**config.mk**
```make
export PLATFORM = asap7
export DESIGN_NAME = nibble_demux_assembler_flat
export DESIGN_NICKNAME = d
export VERILOG_FILES = /design/src/rtl/nibble_demux_assembler_if.sv /design/src/rtl/nibble_demux_assembler.sv /design/src/flat_wrapper.sv
export SDC_FILE = /design/constraint.sdc
export NUM_CORES = 1
export LEC_CHECK = 0
export BUFFER_PORTS_ARGS = -buffer_cell BUFx4_ASAP7_75t_R
export CELL_PAD_IN_SITES_DETAIL_PLACEMENT = 1
export CELL_PAD_IN_SITES_GLOBAL_PLACEMENT = 1
export CORE_MARGIN = 1
export CORE_UTILIZATION = 41
export CORNER = BC
export DETAILED_ROUTE_END_ITERATION = 7
export GPL_TIMING_DRIVEN = 0
export HOLD_SLACK_MARGIN = 10.0
export PLACE_DENSITY_LB_ADDON = 0.12
export SYNTH_ARGS = -nofsm -noshare
export SYNTH_HDL_FRONTEND = slang
export SYNTH_SLANG_ARGS = --single-unit
```
**constraint.sdc**
```tcl
# times in ps, capacitances in fF
create_clock -name clk -period 210 [get_ports clk]
set_input_delay 42 -clock clk [delete_from_list [all_inputs] [get_ports clk]]
set_output_delay 42 -clock clk [all_outputs]
set_load 2 [all_outputs]
```
**src/rtl/nibble_demux_assembler_if.sv**
```systemverilog
// Bus bundle for nibble_demux_assembler: beat input side, word output side,
// and the error/count/timeout status lines.
interface nibble_demux_assembler_if #(
    parameter int WIDTH = 4
);
    logic                 in_valid;
    logic                 in_sel;
    logic [WIDTH-1:0]     in_data;
    logic                 in_ready;
    logic                 flush;
    logic [2*WIDTH-1:0]   out_data;
    logic                 out_valid;
    logic                 out_ready;
    logic                 seq_err;
    logic                 err_clr;
    logic [7:0]           pair_count;
    logic                 timeout;

    modport master (
        output in_valid, in_sel, in_data, flush, out_ready, err_clr,
        input  in_ready, out_data, out_valid, seq_err, pair_count, timeout
    );

    modport slave (
        input  in_valid, in_sel, in_data, flush, out_ready, err_clr,
        output in_ready, out_data, out_valid, seq_err, pair_count, timeout
    );
endinterface

```
**src/rtl/nibble_demux_assembler.sv**
```systemverilog
// Reassembles low/high beats from a 2:1 time-multiplexed bus into one word.
// Optional partial-word idle timeout is enabled by defining DEMUX_TIMEOUT_EN.
module nibble_demux_assembler #(
    parameter int WIDTH   = 4,
    parameter int TIMEOUT = 15
) (
    input  logic                         clk,
    input  logic                         reset,
    nibble_demux_assembler_if.slave      bus
);
    localparam logic [1:0] ST_EMPTY = 2'd0;
    localparam logic [1:0] ST_HALF  = 2'd1;
    localparam logic [1:0] ST_FULL  = 2'd2;

    if (TIMEOUT < 1 || TIMEOUT > 255) begin : g_bad_timeout
        $error("TIMEOUT must be in 1..255");
    end

    logic [1:0]           state_q, state_d;
    logic [WIDTH-1:0]     low_q, low_d;
    logic [2*WIDTH-1:0]   out_data_q, out_data_d;
    logic                 seq_err_q, seq_err_d;
    logic [7:0]           pair_count_q, pair_count_d;
    logic                 in_ready;
    logic                 beat;
    logic                 handoff;
    logic                 set_err;

`ifdef DEMUX_TIMEOUT_EN
    localparam logic [7:0] IDLE_LAST = 8'(TIMEOUT - 1);
    logic [7:0]           idle_cnt_q, idle_cnt_d;
    logic                 timeout_q, timeout_d;
`endif

    // A held word blocks new beats unless the consumer frees it this cycle.
    assign in_ready = (state_q != ST_FULL) || bus.out_ready;
    assign beat     = bus.in_valid && in_ready;
    assign handoff  = (state_q == ST_FULL) && bus.out_ready;

    // NOTE: every always_comb output gets a default first so no latch is inferred.
    always_comb begin
        state_d      = state_q;
        low_d        = low_q;
        out_data_d   = out_data_q;
        pair_count_d = pair_count_q;
        set_err      = 1'b0;
`ifdef DEMUX_TIMEOUT_EN
        idle_cnt_d   = 8'd0;
        timeout_d    = 1'b0;
`endif

        if (bus.flush) begin
            state_d = ST_EMPTY;
        end else begin
            case (state_q)
                ST_EMPTY: begin
                    if (beat) begin
                        if (!bus.in_sel) begin
                            low_d   = bus.in_data;
                            state_d = ST_HALF;
                        end else begin
                            set_err = 1'b1;
                        end
                    end
                end
                ST_HALF: begin
                    if (beat) begin
                        if (bus.in_sel) begin
                            out_data_d = {bus.in_data, low_q};
                            state_d    = ST_FULL;
                        end else begin
                            low_d   = bus.in_data;
                            set_err = 1'b1;
                        end
                    end else begin
`ifdef DEMUX_TIMEOUT_EN
                        if (idle_cnt_q == IDLE_LAST) begin
                            state_d   = ST_EMPTY;
                            low_d     = '0;
                            set_err   = 1'b1;
                            timeout_d = 1'b1;
                        end else begin
                            idle_cnt_d = idle_cnt_q + 8'd1;
                        end
`endif
                    end
                end
                ST_FULL: begin
                    if (handoff) begin
                        pair_count_d = pair_count_q + 8'd1;
                        state_d      = ST_EMPTY;
                        if (beat) begin
                            if (!bus.in_sel) begin
                                low_d   = bus.in_data;
                                state_d = ST_HALF;
                            end else begin
                                set_err = 1'b1;
                            end
                        end
                    end
                end
                default: state_d = ST_EMPTY;
            endcase
        end

        // Setting wins over clearing so an error in the clear cycle is not lost.
        if (set_err) begin
            seq_err_d = 1'b1;
        end else if (bus.err_clr) begin
            seq_err_d = 1'b0;
        end else begin
            seq_err_d = seq_err_q;
        end
    end

    // NOTE: sequential state uses non-blocking assignments only.
    always_ff @(posedge clk) begin
        if (reset) begin
            state_q      <= ST_EMPTY;
            low_q        <= '0;
            out_data_q   <= '0;
            seq_err_q    <= 1'b0;
            pair_count_q <= 8'd0;
        end else begin
            state_q      <= state_d;
            low_q        <= low_d;
            out_data_q   <= out_data_d;
            seq_err_q    <= seq_err_d;
            pair_count_q <= pair_count_d;
        end
    end

`ifdef DEMUX_TIMEOUT_EN
    always_ff @(posedge clk) begin
        if (reset) begin
            idle_cnt_q <= 8'd0;
            timeout_q  <= 1'b0;
        end else begin
            idle_cnt_q <= idle_cnt_d;
            timeout_q  <= timeout_d;
        end
    end

    assign bus.timeout = timeout_q;
`else
    assign bus.timeout = 1'b0;
`endif

    assign bus.in_ready   = in_ready;
    assign bus.out_data   = out_data_q;
    assign bus.out_valid  = (state_q == ST_FULL);
    assign bus.seq_err    = seq_err_q;
    assign bus.pair_count = pair_count_q;
endmodule

```
**src/flat_wrapper.sv**
```systemverilog
// flat-port wrapper written by rule: the top's interface ports become plain ports
module nibble_demux_assembler_flat 
#(
    parameter int WIDTH   = 4,
    parameter int TIMEOUT = 15
)
  (clk, reset, bus_in_valid, bus_in_sel, bus_in_data, bus_flush, bus_out_ready, bus_err_clr, bus_in_ready, bus_out_data, bus_out_valid, bus_seq_err, bus_pair_count, bus_timeout);
  nibble_demux_assembler_if #(.WIDTH(WIDTH)) bus_i ();
  input  logic clk;
  input  logic reset;
  input wire logic [$bits(bus_i.in_valid)-1:0] bus_in_valid;
  input wire logic [$bits(bus_i.in_sel)-1:0] bus_in_sel;
  input wire logic [$bits(bus_i.in_data)-1:0] bus_in_data;
  input wire logic [$bits(bus_i.flush)-1:0] bus_flush;
  input wire logic [$bits(bus_i.out_ready)-1:0] bus_out_ready;
  input wire logic [$bits(bus_i.err_clr)-1:0] bus_err_clr;
  output wire logic [$bits(bus_i.in_ready)-1:0] bus_in_ready;
  output wire logic [$bits(bus_i.out_data)-1:0] bus_out_data;
  output wire logic [$bits(bus_i.out_valid)-1:0] bus_out_valid;
  output wire logic [$bits(bus_i.seq_err)-1:0] bus_seq_err;
  output wire logic [$bits(bus_i.pair_count)-1:0] bus_pair_count;
  output wire logic [$bits(bus_i.timeout)-1:0] bus_timeout;
  assign bus_i.in_valid = bus_in_valid;
  assign bus_i.in_sel = bus_in_sel;
  assign bus_i.in_data = bus_in_data;
  assign bus_i.flush = bus_flush;
  assign bus_i.out_ready = bus_out_ready;
  assign bus_i.err_clr = bus_err_clr;
  assign bus_in_ready = bus_i.in_ready;
  assign bus_out_data = bus_i.out_data;
  assign bus_out_valid = bus_i.out_valid;
  assign bus_seq_err = bus_i.seq_err;
  assign bus_pair_count = bus_i.pair_count;
  assign bus_timeout = bus_i.timeout;
  nibble_demux_assembler #(.WIDTH(WIDTH), .TIMEOUT(TIMEOUT)) u_core (.clk(clk), .reset(reset), .bus(bus_i));
endmodule
```
* Word-level counts from Yosys, hierarchy flattened
Index checks and enable logic that the tools add are counted.
** Word-level totals
- Word-level logic and storage cells :: 48
- Input port bits :: 11
- Output and inout port bits :: 20
- Register bits after elaboration :: 23
** Cells by class
- Bitwise operators :: 1
- Muxes and demuxes :: 21
- Reduce and logical (&&, ||, !) cells :: 12
- Add/subtract/negate cells :: 1
- Equal/unequal tests :: 8
** Operator list (count)
- $mux W2 :: 6
- $mux W4 :: 3
- $mux W1 :: 9
- $add A8 B1 Y8 const B :: 1
- $pmux W4 S2 :: 1
- $ne A2 B1 Y1 const B :: 3
- $ne A2 B2 Y1 const B :: 3
- $pmux W2 S3 :: 1
- $reduce_and A3 Y1 :: 2
- $reduce_and A5 Y1 :: 1
- $reduce_and A4 Y1 :: 1
- $reduce_bool A2 Y1 :: 2
- $reduce_or A2 Y1 :: 2
- $pmux W1 S3 :: 1
- $eq A2 B1 Y1 const B :: 1
- $eq A2 B2 Y1 const B :: 1
- $logic_and A1 B1 Y1 :: 2
- $logic_not A2 Y1 :: 1
- $logic_or A1 B1 Y1 :: 1
- $not A1 Y1 :: 1

* Depth between registers and ports, before layout
Gate-level depths: netlist of the first run.
- Word-level depth :: 8
- Depth in mapped cells :: 6
- Gate-level depth less buffers :: 4

* Worst setup path after synthesis of the first run
OpenSTA, ideal clock, no wires.
- Kind :: register to register
- Start point :: register u_core.state_q[1]
- End point :: register u_core.out_data_q[6] (netlist: u_core.bus.out_data[6])
- Setup time :: 15.2 ps
- Slack :: 47.8 ps
- Buffers on the path :: 2
- Required time :: 194.8 ps
- Arrival time :: 147.0 ps
- Stages on the path, launching flop included :: 7
- Cell sequence :: DFFHQNx1 -> INVx2 -> OR4x1 -> BUFx6f -> BUFx6f -> NAND2x1 -> OA211x2
** On the way
- Longest elaborated chain between the ends :: 4
** RTL lines
- start: declaration :: line nibble_demux_assembler.sv:19 : logic [1:0] state_q, state_d;
- start signal: assignment :: line nibble_demux_assembler.sv:125 : state_q <= state_d;
- $ne A2 B2 Y1 :: line nibble_demux_assembler.sv:36 : assign in_ready = (state_q != ST_FULL) || bus.out_ready;
- $logic_or A1 B1 Y1 :: line nibble_demux_assembler.sv:36
- $logic_and A1 B1 Y1 :: line nibble_demux_assembler.sv:37 : assign beat = bus.in_valid && in_ready;
- $reduce_and A4 Y1 (no source line) *
- end signal: assignment :: line nibble_demux_assembler.sv:127 : out_data_q <= out_data_d;
- end: declaration :: line nibble_demux_assembler.sv:21 : logic [2*WIDTH-1:0] out_data_q, out_data_d;
Every way passes the cells marked *; elsewhere a longest branch is shown, timed or not.
A chain may end at the register's enable or synchronous reset.

* Worst setup path in the final report of the first run
- Start point :: register u_core.state_q[1]
- End point :: output bus_out_valid
** On the way
- Longest elaborated chain between the ends :: 1
** RTL lines
- $eq A2 B2 Y1 :: line nibble_demux_assembler.sv:151 : assign bus.out_valid = (state_q == ST_FULL);
- end: declaration :: line flat_wrapper.sv:19 : output wire logic [$bits(bus_i.out_valid)-1:0] bus_out_valid;
No other way between the ends.

==> results by group, run 1 <==
Flow run
  • Maxcap violations: 0

Global routing
  • GR Overflow Total: 0
  • First-pass GRT wire length: 547 um
  • Largest net degree at the start of global routing: 13
  • Number of global-route vias before repair: around 1,300
  • GRT Util Overall: ~6.3%

Critical path
  • Setup crit end kind: output port
  • Critical R2R Launch: u_core.state_q[1]
  • Critical path data arrival time: 146 ps
  • Crit start category: flip-flop
  • R2r setup slk: 37 ps
  • Worst r2r dst: u_core.bus.out_data[7]
  • Worst setup path endpoint: bus_out_valid
  • CP startpoint: u_core.state_q[1]
  • Reg2Reg Depth: 6
  • Critical Path RT: 168 ps
  • CP Class: flip-flop to output port
  • CP max FO: 5

Detailed routing
  • M4 WL: between 20 and 30 um
  • Drt first pass iters: 2
  • Post-DR vias/cell: around 5.6
  • Antenna viol nets, final: 0
  • M2 routed wirelength after detailed routing: about 130 um
  • M3 Routed Length: about 160 um
  • DRC violations left: 0
  • Final WL: between 300 and 400 um
  • Vias: around 1,200
  • Avg WL per Cell: between 1.5 and 2 um
  • Starting DRT DRC Count: 16

Clocking
  • TritonCTS Buffers: 3
  • CTS clk-pin slew, worst paths: ~30 ps
  • Post-cts hold buffer count: 0
  • H-tree depth: 1
  • Worst skew pair latency: roughly 36 ps
  • CTS Buffer Depth: 2
  • CTS tree: built
  • # clock sinks: 23
  • Post_cts resized: 0
  • Post-CTS Setup Bufs: 0
  • Root Buffer: BUFx2

Place
  • Cell Area, Placed: 20.86 um2
  • I/O Buffers: 28
  • Gp weighted congestion: roughly 0.48
  • Place WS: 30.56 ps
  • Hpwl dp: 258.3 um
  • Placed cells: between 200 and 250

Yosys
  • FF+latch count, synth: 23
  • Syn_nets: 144
  • Seq/Total Area, Yosys: between 40% and 50%
  • Synth Cell Area: roughly 17 um2
  • Avg Synthesized Cell Area: approximately 0.13 um2
  • Count of cell types in the netlist: 29
  • Syn Inst Count: approximately 130
  • Total number of yosys warnings: 1

Timing
  • Slew Viols, Final: 0
  • Final worst slack: between 20 and 25 ps
  • Setup Skew: ~3.1 ps
  • Final setup violation count: 0
  • Worst slew pin tran: 40.08 ps
  • Slew HR: slightly below 90%
  • Unrepaired setup endpoints after global routing: no
  • Setup_tns: 0 ps
  • Achievable Freq: 5308 MHz
  • Final period utilization: 89.71%
  • Final hold vios: 0
  • Post-layout min period: 188.4 ps

Power
  • Static Leak: approximately 14 nW
  • Pwr per Cell Area: ~13,000 nW/um2
  • Overall power: 0.2805 mW
  • VDD IR max: 3851 uV

Die
  • Die Y: ~8.4 um
  • Die Footprint: 70.14 um2
  • # rows: 23
  • Initial core utilization: 42.47%
  • Die Span X: between 8 and 9 um
  • Core Area: between 30 and 40 um2
  • Boundary Pins: 31

Cells and area
  • Nets: 177
  • Antenna Diode Count: 0
  • Most common cell after layout, fill and taps aside: BUFx4
  • Most frequent cells in the layout: BUFx4, INVx1, DFFHQNx1
  • Area delta synth->final: 26.95%
  • Final instance area: between 20 and 25 um2
  • Post-route insts no fill: approximately 210
  • Share of cells above drive strength 1: ~44%

Outcome
  • Status: completed

Worst hold path
  • Hold Path Class: primary input to flip-flop
## power breakdown
| group | total (mW) | switching (mW) | internal [mW] |
|---|---|---|---|
| registers | 0.170 | 0.00198 | 0.168 |
| clock network | 0.0787 | 0.0530 | 0.0256 |
| logic | 0.0319 | 0.0149 | 0.0169 |
| total | 0.280 | 0.0700 | 0.210 |
## cell type report
class	instances	area (um2)
inverter	29	1.312
fill	286	18.08
sequential	23	6.707
multi-input combinational	71	7.582
timing repair buffer	28	2.858
buffer	9	1.021
tie	1	0.04374
clock buffer	4	0.2916
tap	46	1.341
## layer usage
layer | global-route usage, % | part of all wire [%] | up-vias
M1 | - | - | 498
M7 | 0 | 0 | -
M2 | 12.58 | 38 | 620
M6 | 0 | 0 | 0
M3 | 12.86 | 49 | 49
M4 | 2.904 | 8.3 | 16
M5 | 2.541 | 4.0 | 0
## worst min-delay path by stage
stage	startpoint	endpoint	depth (start not counted)	slack (ps)
after floorplan	reset	u_core.state_q[1]	1	37
after global placement	u_core.bus.seq_err	u_core.bus.seq_err	2	52
after detailed placement	u_core.bus.seq_err	u_core.bus.seq_err	2	52
after CTS	bus_flush	u_core.state_q[1]	2	11
after global routing	bus_flush	u_core.state_q[1]	2	10
final	bus_flush	u_core.state_q[1]	2	11
## registers in the layout (all words and copies together), names as in the netlist
name                   flops
u_core.bus.out_data        8
u_core.bus.pair_count      8
u_core.low_q               4
u_core.state_q             2
u_core.bus.seq_err         1
## critical path, stage by stage, from the launching register on
cell and delay (ps):
DFFHQNx1 55, INVx2 17, AND2x2 19, BUFx4 18
## synthesized netlist by cell type (all sizes together)
library cell,count,area [um2]
AND2,4,0.3499
AND3,3,0.2770
AND4,1,0.1021
AND5,3,0.5249
AO21,6,0.5395
AO31,1,0.2333
AOI21,1,0.1166
AOI211,1,0.1750
BUF,9,1.021
DFFHQN,23,6.707
INV,29,1.312
NAND2,14,1.225
NOR2,6,0.5249
OA21,1,0.1021
OA211,15,1.750
OA31,1,0.2187
OAI21,1,0.1166
OR2,2,0.1750
OR3,5,0.4520
OR4,3,0.3062
OR5,2,0.2333
TIELO,1,0.04374
XNOR2,1,0.1604
## through the flow
| stage | util, % | hold slack [ps] |
|---|---|---|
| floorplan | - | 37.26 |
| global placement | 53.18 | 51.62 |
| detailed placement | 53.18 | 52.25 |
| CTS | 53.92 | 10.52 |
| global route | 53.92 | 10.10 |
| finish | 53.92 | 10.74 |
## kinds of logic after synthesis
logic type             synth area share [%]
AO/OA/AOI/OAI                         19.51
AND/OR/NAND/NOR                       25.02
other                                0.2625
XOR/XNOR                             0.9624
flip-flops                            40.24
buffers and inverters                 14.00
No activity file was read; power rests on OpenSTA's default activity.
==> run 2, diff against run 1 <==
--- a/config.mk
+++ b/config.mk
@@ -6,10 +6,10 @@
 export NUM_CORES = 1
 export LEC_CHECK = 0
 export BUFFER_PORTS_ARGS = -buffer_cell BUFx4_ASAP7_75t_R
-export CELL_PAD_IN_SITES_DETAIL_PLACEMENT = 1
-export CELL_PAD_IN_SITES_GLOBAL_PLACEMENT = 1
+export CELL_PAD_IN_SITES_DETAIL_PLACEMENT = 0
+export CELL_PAD_IN_SITES_GLOBAL_PLACEMENT = 2
 export CORE_MARGIN = 1
-export CORE_UTILIZATION = 41
+export CORE_UTILIZATION = 33
 export CORNER = BC
 export DETAILED_ROUTE_END_ITERATION = 7
 export GPL_TIMING_DRIVEN = 0
==> run 2 against run 1 <==
Compared with the run above:
- clock skew barely moved
- final cell count rose by 2.8%
- power rose by 9.3%
- clock-buffer cell count unchanged
- maximum frequency fell by 0.53%
- worst setup slack worse by 1.0 ps
- highest routed layer unchanged
==> results by group, run 2 (synthesis results as in run 1) <==
Clocking
  • H-tree depth: 1
  • Post-CTS Setup Bufs: 0
  • CTS clk-pin slew, worst paths: a little under 30 ps
  • Post_cts resized: 0
  • # clock sinks: 23
  • TritonCTS Buffers: 3
  • Post-cts hold buffer count: 0
  • CTS Buffer Depth: 2
  • CTS tree: built
  • Worst skew pair latency: 36 ps
  • Root Buffer: BUFx2

Power
  • Overall power: a little over 0.3 mW
  • Pwr per Cell Area: around 14,000 nW/um2
  • Static Leak: between 10 and 15 nW
  • VDD IR max: between 3000 and 4000 uV

Cells and area
  • Area delta synth->final: 28.96%
  • Nets: 177
  • Most common cell after layout, fill and taps aside: BUFx4
  • Final instance area: 21.49 um2
  • Most frequent cells in the layout: BUFx4, INVx1, DFFHQNx1
  • Share of cells above drive strength 1: about 44%
  • Antenna Diode Count: 0

Die
  • # rows: 26
  • Die Y: between 9 and 10 um
  • Die Footprint: between 80 and 90 um2
  • Boundary Pins: 31
  • Die Span X: slightly above 9 um
  • Initial core utilization: roughly a third
  • Core Area: about 50 um2

Timing
  • Setup Skew: around 3.1 ps
  • Slew HR: 86.65%
  • Slew Viols, Final: 0
  • Setup_tns: 0 ps
  • Post-layout min period: around 190 ps
  • Hold slack: 11.99 ps
  • Final setup violation count: 0
  • Unrepaired setup endpoints after global routing: no
  • Final period utilization: between 90% and 100%
  • Final worst slack: just over 20 ps
  • Final hold vios: 0
  • Worst slew pin tran: between 40 and 50 ps
  • Achievable Freq: roughly 5300 MHz

Global routing
  • Largest net degree at the start of global routing: 14
  • GRT Util Overall: about 4.8%
  • M2 Track Usage GR: about a tenth
  • M3 Use GR: between 8 and 9%
  • Global route hottest layer: M2
  • GR M4 Demand/Resource: under 10%
  • Number of global-route vias before repair: roughly 1,200
  • First-pass GRT wire length: about 490 um
  • GR Overflow Total: 0

Flow run
  • Maxcap violations: 0

Detailed routing
  • Post-DR vias/cell: approximately 5.4
  • Drt first pass iters: 2
  • Starting DRT DRC Count: 11
  • DRC violations left: 0
  • Final WL: 297 um
  • Vias: 1,177
  • Avg WL per Cell: about 1.4 um
  • Antenna viol nets, final: 0

Critical path
  • Critical Path RT: 168 ps
  • Crit start category: flip-flop
  • CP Class: flip-flop to output port
  • Critical path data arrival time: approximately 150 ps
  • CP max FO: 5
  • Setup crit end kind: output port

Outcome
  • Status: completed

Place
  • Hpwl dp: roughly 230 um
  • I/O Buffers: 28
  • Place WS: 31.97 ps
  • Cell Area, Placed: around 21 um2
  • Gp weighted congestion: between 0.4 and 0.5

Worst hold path
  • Hold Path Class: primary input to flip-flop
-- run 2: cell count changes in the layout (fill, tap and decap cells not counted) --
cell	change
BUFx2	-1
BUFx12	+1
-- run 2: worst max-delay path, cell delays in order, from the launching register on --
cell and delay, ps:
DFFHQNx1 57, NOR2x1 19, NAND2x1 14, BUFx4 21
-- run 2: final cells by class --
class	instances	area [um2]
Multi-Input combinational cell	71	7.582
Inverter	29	1.312
Tap cell	52	1.516
Buffer	9	1.021
Tie cell	1	0.04374
Fill cell	257	28.17
Timing Repair Buffer	28	2.858
Clock buffer	4	0.4520
Sequential cell	23	6.707
-- run 2: metal layers --
layer / wire [um] / vias up
M7: 0 / -
M1: - / 498
M6: 0 / 0
M5: 13 / 0
M2: 124 / 605
M4: 28 / 16
M3: 131 / 58
-- run 2: final timing paths --
path | start | endpoint | slack [ps] | cells past startpoint
setup / recovery | u_core.state_q[1] | bus_in_ready | 21 | 3
hold / removal | bus_flush | u_core.state_q[1] | 12 | 2
setup reg to reg | u_core.state_q[1] | u_core.bus.out_data[6] | 37 | 6
hold reg to reg | u_core.bus.seq_err | u_core.bus.seq_err | 55 | 2
-- run 2: power by group --
part           internal (mW)  switching [mW]
combinational         0.0169          0.0147
sequential             0.168         0.00197
clock                 0.0520          0.0531
-- run 2: per-stage QoR --
stage / std cells / utilization, %
after floorplan: 133 / -
after global placement: 213 / 42.37
after detailed placement: 213 / 42.37
after CTS: 217 / 43.28
after global routing: 217 / 43.28
final: 217 / 43.28
